`config.mk`:
```
export PLATFORM = asap7
export DESIGN_NAME = reg_bank_param_flat
export DESIGN_NICKNAME = d
export VERILOG_FILES = /design/src/rtl/reg_bank_pkg.sv /design/src/rtl/reg_bank_param_if.sv /design/src/rtl/reg_bank_read_port.sv /design/src/rtl/reg_bank_param.sv /design/src/flat_wrapper.sv
export SDC_FILE = /design/constraint.sdc
export NUM_CORES = 2
export LEC_CHECK = 0
export BUFFER_PORTS_ARGS = -buffer_cell BUFx3_ASAP7_75t_R
export CAP_MARGIN = 25
export CORE_MARGIN = 1
export CORE_UTILIZATION = 30
export CORNER = TC
export CTS_BUF_LIST = BUFx16f_ASAP7_75t_R
export DETAILED_ROUTE_END_ITERATION = 10
export GPL_TIMING_DRIVEN = 0
export PLACE_DENSITY_LB_ADDON = 0.2
export SLEW_MARGIN = 20
export SYNTH_ARGS = -nofsm -noshare
export SYNTH_HDL_FRONTEND = slang
export SYNTH_SLANG_ARGS = --single-unit
```
`constraint.sdc`:
```
# times in ps, capacitances in fF
create_clock -name clk -period 620 [get_ports clk]
set_input_delay 31 -clock clk [delete_from_list [all_inputs] [get_ports clk]]
set_output_delay 31 -clock clk [all_outputs]
set_load 10 [all_outputs]
```
`src/rtl/reg_bank_pkg.sv`:
```
// Shared types and constants for the parametrised register bank.
// Bank state, address-width helper and the reset/zero data value.
package reg_bank_pkg;

  typedef enum logic {
    ST_CLEAR = 1'b0,
    ST_READY = 1'b1
  } state_t;

  localparam int MAX_XLEN = 64;

  // Value written by the clear sweep and returned by masked reads; sliced to XLEN by users.
  localparam logic [MAX_XLEN-1:0] RESET_DATA = '0;

  function automatic int clog2(input int n);
    int r;
    r = 0;
    while ((1 << r) < n) begin
      r = r + 1;
    end
    return r;
  endfunction

endpackage

```
`src/rtl/reg_bank_param_if.sv`:
```
// Decode/writeback-facing bus of the register bank: one write port plus NRP read ports.
// Handshake: there is no flow control; a write is taken on the rising edge when wr_en_i is high and ready_o is high, and reads are combinational.
interface reg_bank_param_if
  import reg_bank_pkg::*;
#(
  parameter int XLEN  = 32,
  parameter int NREGS = 32,
  parameter int NRP   = 2
);
  localparam int AW = clog2(NREGS);

  logic                wr_en_i;
  logic [AW-1:0]       rd_addr_i;
  logic [XLEN-1:0]     data_i;
  logic [NRP*AW-1:0]   rs_addr_i;
  logic [NRP*XLEN-1:0] rs_data_o;
  logic                ready_o;

  modport master (
    output wr_en_i,
    output rd_addr_i,
    output data_i,
    output rs_addr_i,
    input  rs_data_o,
    input  ready_o
  );

  modport slave (
    input  wr_en_i,
    input  rd_addr_i,
    input  data_i,
    input  rs_addr_i,
    output rs_data_o,
    output ready_o
  );

endinterface

```
`src/rtl/reg_bank_read_port.sv`:
```
// One asynchronous read port: read mux plus zero-register, out-of-range and clear masking.
// With REG_BANK_BYPASS_EN defined, a qualifying same-cycle write is forwarded to the output.
module reg_bank_read_port
  import reg_bank_pkg::*;
#(
  parameter int XLEN     = 32,
  parameter int NREGS    = 32,
  parameter int ZERO_REG = 1,
  localparam int AW      = clog2(NREGS)
) (
  input  state_t          state_i,
  input  logic [AW-1:0]   addr_i,
  input  logic [XLEN-1:0] regs_i [NREGS],
`ifdef REG_BANK_BYPASS_EN
  input  logic            wr_qual_i,
  input  logic [AW-1:0]   wr_addr_i,
  input  logic [XLEN-1:0] wr_data_i,
`endif
  output logic [XLEN-1:0] data_o
);

  logic [XLEN-1:0] sel;
  logic            masked;

  always_comb begin
    sel = RESET_DATA[XLEN-1:0];
    // Loop-compare mux keeps non-power-of-two depths free of out-of-range indexing.
    for (int i = 0; i < NREGS; i++) begin
      if (addr_i == AW'(i)) begin
        sel = regs_i[i];
      end
    end
    masked = (state_i == ST_CLEAR) ||
             ((ZERO_REG != 0) && (addr_i == '0)) ||
             (32'(addr_i) >= NREGS);
    data_o = masked ? RESET_DATA[XLEN-1:0] : sel;
`ifdef REG_BANK_BYPASS_EN
    // wr_qual_i already excludes CLEAR, entry 0 under ZERO_REG and out-of-range targets.
    if (wr_qual_i && (wr_addr_i == addr_i)) begin
      data_o = wr_data_i;
    end
`endif
  end

endmodule

```
`src/rtl/reg_bank_param.sv`:
```
// Parametrised register bank: storage, post-reset clear sweep and write qualification.
// Optional same-cycle write-to-read bypass is enabled by defining REG_BANK_BYPASS_EN.
module reg_bank_param
  import reg_bank_pkg::*;
#(
  parameter int XLEN     = 32,
  parameter int NREGS    = 32,
  parameter int NRP      = 2,
  parameter int ZERO_REG = 1
) (
  input  logic                   clk,
  input  logic                   rst_n,
  reg_bank_param_if.slave        bus,
  output state_t                 state_o
);

  localparam int AW = clog2(NREGS);

  state_t          state_q;
  logic [AW-1:0]   cnt_q;
  logic [AW-1:0]   cnt_d;
  logic            ready_q;
  logic            wr_qual;
  logic [XLEN-1:0] regs_q [NREGS];
  logic [NRP*XLEN-1:0] rs_data;

  assign cnt_d = cnt_q + AW'(1);

  assign wr_qual = (state_q == ST_READY) && bus.wr_en_i &&
                   (32'(bus.rd_addr_i) < NREGS) &&
                   !((ZERO_REG != 0) && (bus.rd_addr_i == '0));

  // Sweep FSM: the counter holds at NREGS-1 once READY, it is not used again until reset.
  always_ff @(posedge clk) begin
    if (!rst_n) begin
      state_q <= ST_CLEAR;
      cnt_q   <= '0;
      ready_q <= 1'b0;
    end else begin
      case (state_q)
        ST_CLEAR: begin
          if (cnt_q == AW'(NREGS - 1)) begin
            state_q <= ST_READY;
            ready_q <= 1'b1;
          end else begin
            cnt_q <= cnt_d;
          end
        end
        ST_READY: begin
          state_q <= ST_READY;
        end
        default: begin
          state_q <= ST_CLEAR;
          cnt_q   <= '0;
          ready_q <= 1'b0;
        end
      endcase
    end
  end

  // Storage is not reset directly; the sweep zeroes it and reads are masked until it finishes.
  always_ff @(posedge clk) begin
    if (rst_n) begin
      if (state_q == ST_CLEAR) begin
        regs_q[cnt_q] <= RESET_DATA[XLEN-1:0];
      end else if (wr_qual) begin
        regs_q[bus.rd_addr_i] <= bus.data_i;
      end
    end
  end

  for (genvar k = 0; k < NRP; k++) begin : g_rp
    reg_bank_read_port #(
      .XLEN     (XLEN),
      .NREGS    (NREGS),
      .ZERO_REG (ZERO_REG)
    ) u_rp (
      .state_i   (state_q),
      .addr_i    (bus.rs_addr_i[k*AW +: AW]),
      .regs_i    (regs_q),
`ifdef REG_BANK_BYPASS_EN
      .wr_qual_i (wr_qual),
      .wr_addr_i (bus.rd_addr_i),
      .wr_data_i (bus.data_i),
`endif
      .data_o    (rs_data[k*XLEN +: XLEN])
    );
  end

  assign bus.rs_data_o = rs_data;
  assign bus.ready_o   = ready_q;
  assign state_o       = state_q;

endmodule
```
`src/flat_wrapper.sv`:
```
// flat-port wrapper written by rule: the top's interface ports become plain ports
module reg_bank_param_flat import reg_bank_pkg::*;
#(
  parameter int XLEN     = 32,
  parameter int NREGS    = 32,
  parameter int NRP      = 2,
  parameter int ZERO_REG = 1
)
  (clk, rst_n, state_o, bus_wr_en_i, bus_rd_addr_i, bus_data_i, bus_rs_addr_i, bus_rs_data_o, bus_ready_o);
  reg_bank_param_if #(.XLEN(XLEN), .NREGS(NREGS), .NRP(NRP)) bus_i ();
  input  logic clk;
  input  logic rst_n;
  output state_t state_o;
  input wire logic [$bits(bus_i.wr_en_i)-1:0] bus_wr_en_i;
  input wire logic [$bits(bus_i.rd_addr_i)-1:0] bus_rd_addr_i;
  input wire logic [$bits(bus_i.data_i)-1:0] bus_data_i;
  input wire logic [$bits(bus_i.rs_addr_i)-1:0] bus_rs_addr_i;
  output wire logic [$bits(bus_i.rs_data_o)-1:0] bus_rs_data_o;
  output wire logic [$bits(bus_i.ready_o)-1:0] bus_ready_o;
  assign bus_i.wr_en_i = bus_wr_en_i;
  assign bus_i.rd_addr_i = bus_rd_addr_i;
  assign bus_i.data_i = bus_data_i;
  assign bus_i.rs_addr_i = bus_rs_addr_i;
  assign bus_rs_data_o = bus_i.rs_data_o;
  assign bus_ready_o = bus_i.ready_o;
  reg_bank_param #(.XLEN(XLEN), .NREGS(NREGS), .NRP(NRP), .ZERO_REG(ZERO_REG)) u_core (.clk(clk), .rst_n(rst_n), .bus(bus_i), .state_o(state_o));
endmodule
```
==> results.py <==
metrics = {
    "timing": {
        "tns_ps": -101,
        "finalClockSkew_ps": 8.53,
        "rsz0062_at_grt": "true",
        "max_slew_margin_pct": 47.5,
        "setup_viol": 27,
        "hold_viol": 0,
        "max_freq_ghz": 1.57,
        "post-route-min-period_ps": 635,
        "setup_ws_ps": -15.0,
        "tightest_slew_ps": 168,
        "period_share_pct": 102,
        "drv_slew": 0,
    },
    "global_route": {
        "grtUsagem3_pct": 31.9,
        "grt_start_max_net_pins": 23,
        "use_m2_pct": 34.4,
        "grt_pass1_vias": 55300,
        "grt_pass1_wl_um": 49200,
        "busiest_layer": "M2",
        "groute.layer.m4.usage_pct": 9.42,
        "grtUsageTotal_pct": 16.4,
        "grt_overflow_total": 0,
    },
    "die": {
        "die_area_mm2": 0.00273,
        "start_util_pct": 30.2,
        "die_w_um": 52.3,
        "fp-row-count": 185,
        "num_io_pins": 116,
        "core-area_mm2": 0.00251,
        "die_y_um": 52.3,
    },
    "yosys": {
        "async_flop_share_pct": 0,
        "ys_types": 34,
        "synth_top_area_cell": "DFFHQNx1",
        "syn_area_per_cell_um2": 0.133,
        "synth_top_area_share_pct": 39.7,
        "syn_inst": 5703,
        "synth_warnings": 1,
        "ys_seq_elements": 1031,
        "synth_common_cells": "DFFHQNx1, INVx1, BUFx2",
        "synth_ff_type": "DFFHQNx1",
        "synth_nets": 5753,
        "seq_area_frac_synth_pct": 39.7,
        "netlist_area_um2": 758,
        "yosysMostFrequentCell": "DFFHQNx1",
        "synth_area_leaders": "DFFHQNx1, AO32x1, AO22x1, BUFx2, INVx1",
    },
    "pwr": {
        "pwr-share-clk_pct": 38.9,
        "pwr-share-comb_pct": 11.0,
        "p_sw_share_pct": 26.9,
        "power_density_mw_per_mm2": 4790,
        "pwr-share-seq_pct": 50.1,
        "p_sw_w": 0.00106,
        "p_int_w": 0.00287,
        "total_leakage_power_nw": 774,
        "vdd_drop_max_mv": 2.85,
    },
    "route": {
        "vias_per_cell": 10.9,
        "wl_per_cell_um": 5.97,
        "drtAntennaViolNets": 0,
        "num_vias": 71700,
        "drt_wl_total_um": 39400,
        "dr.pass1.iters": 6,
        "route.detailed.drc": 0,
        "first_iter_violations": 2443,
    },
    "critical_path": {
        "slowest_delay_ps": 66,
        "cp.arrival_ps": 604,
        "setup.worst_path.class": "in -> out",
        "cp-start-kind": "primary input",
        "worst-path-buf-inv": 5,
        "crit_fanout": 10,
        "slowest_stage": "AND2x2",
        "path_delay_family": "compound AO/OA/AOI/OAI gates",
        "path_cells": "BUFx3, BUFx4f, BUFx2, AND2x2, AND4x1, BUFx2, AO222x2, OR2x2, OA222x2, AND4x1, AO221x1, AO222x2, OA211x2, AOI21x1, BUFx3",
        "worst_setup_path_end_kind": "output pin",
        "critical_path_required_ps": 589,
    },
    "placement": {
        "dp_slack_ps": -71.1,
        "place_congestion": 0.691,
        "place_hpwl_um": 30300,
        "io_buffers": 113,
        "place_area_um2": 784,
    },
    "final_layout": {
        "layout-drive-gt1-share_pct": 32.6,
        "diodes": 0,
        "areaGrowthSynthToFinish_pct": 8.28,
        "final_area_um2": 821,
        "nets": 6053,
    },
    "clocking": {
        "root_buffer": "BUFx16f",
        "clk_pin_slew_worst_paths_ps": 18,
        "cts-buffers-inserted": 58,
        "cts_sinks": 1031,
        "htree_levels": 2,
        "tritoncts": "done",
        "cts.path.max_buffers": 3,
        "clk_latency_ps": 96,
    },
    "status": {
        "outcome": "finished with violations",
        "violations": "setup timing",
    },
    "hold_path": {
        "hold_path_class": "in -> reg",
    },
    "flow_run": {
        "cap_violations": 0,
    },
}
==> per-layer routing <==
metal  vias to the layer above  wire, um
M6                           0        13
M1                       22300         -
M7                           -         0
M3                        7662     18000
M4                         939      6660
M5                          28      1780
M2                       40800     13000
==> stage by stage <==
step	hold slack, ps	total power, W	utilization [%]	std cells
after detailed placement	57.7	0.00244	31.3	6373
after global placement	57.5	0.00244	31.3	6373
after global routing	8.29	0.00396	32.7	6605
after floorplan	41.4	0.00228	-	5703
after CTS	0.116	0.00390	32.6	6602
final	11.9	0.00393	32.7	6605
==> state kept, by name (all words and copies together) (netlist names) <==
register            cells
u_core.regs_q        1024
u_core.bus.ready_o      1
u_core.cnt_q            5
u_core.state_o          1
==> power groups by stage <==
stage / combinational, W / sequential, W / clock, W
floorplan: 0.000240 / 0.00204 / 0
global placement: 0.000402 / 0.00204 / 0
detailed placement: 0.000401 / 0.00204 / 0
CTS: 0.000414 / 0.00197 / 0.00151
global route: 0.000429 / 0.00197 / 0.00157
finish: 0.000434 / 0.00197 / 0.00153
==> placed cells by master (no fill, tap or decap), types with 55 or more instances in the layout <==
cell / instances
BUFx3: 143
NAND2x1: 86
INVx1: 1018
AND3x1: 107
OA222x2: 226
BUFx2: 708
OA22x2: 115
AO32x1: 607
DFFHQNx1: 1030
AO221x1: 134
OA211x2: 161
NOR2x1: 56
AND2x2: 94
OR3x1: 59
AO222x2: 55
BUFx16f: 67
AO21x1: 253
AOI22x1: 66
AO22x1: 522
OA21x2: 203
==> worst reg2reg max path, delay by kind of cell (launching register included) <==
kind / cells / stage delay (ps)
buffers and inverters: 5 / 227
AND/OR/NAND/NOR: 2 / 118
flip-flops: 1 / 48
AO/OA/AOI/OAI: 1 / 38
==> cells by family (layout without fill, tap and decap cells) <==
logic type,count (synthesis),after routing,share of synthesized area (%)
flops,1031,1031,39.7
compound gates,2458,2458,41.6
simple gates,558,558,6.61
buf+inv,1656,2001,12.1
==> final timing paths <==
check / startpoint / endpoint / slack, ps / cells past startpoint
max: bus_rs_addr_i[0] / bus_rs_data_o[25] / -15 / 15
min: bus_data_i[10] / u_core.regs_q[170] / 12 / 5
max reg2reg: u_core.state_o / u_core.regs_q[188] / 175 / 8
min reg2reg: u_core.regs_q[1019] / u_core.regs_q[1019] / 58 / 1
==> timing repair <==
action                     4_1_cts  5_1_grt
resized for setup               55       56
hold buffers                   117        0
hold endpoints to repair       213        0
setup endpoints to repair       59       47
pin swaps                        8        9
setup buffers                    7        3
==> area by class of cell <==
type | count | area (um^2)
Clock buffer | 67 | 21.5
Timing Repair Buffer | 240 | 20.3
Clock inverter | 38 | 2.35
Tap cell | 557 | 16.2
Inverter | 1016 | 44.6
Multi-Input combinational cell | 3016 | 367
Sequential cell | 1031 | 301
Fill cell | 11700 | 1690
Buffer | 640 | 47.9
Power figures use the tool's default switching activity.
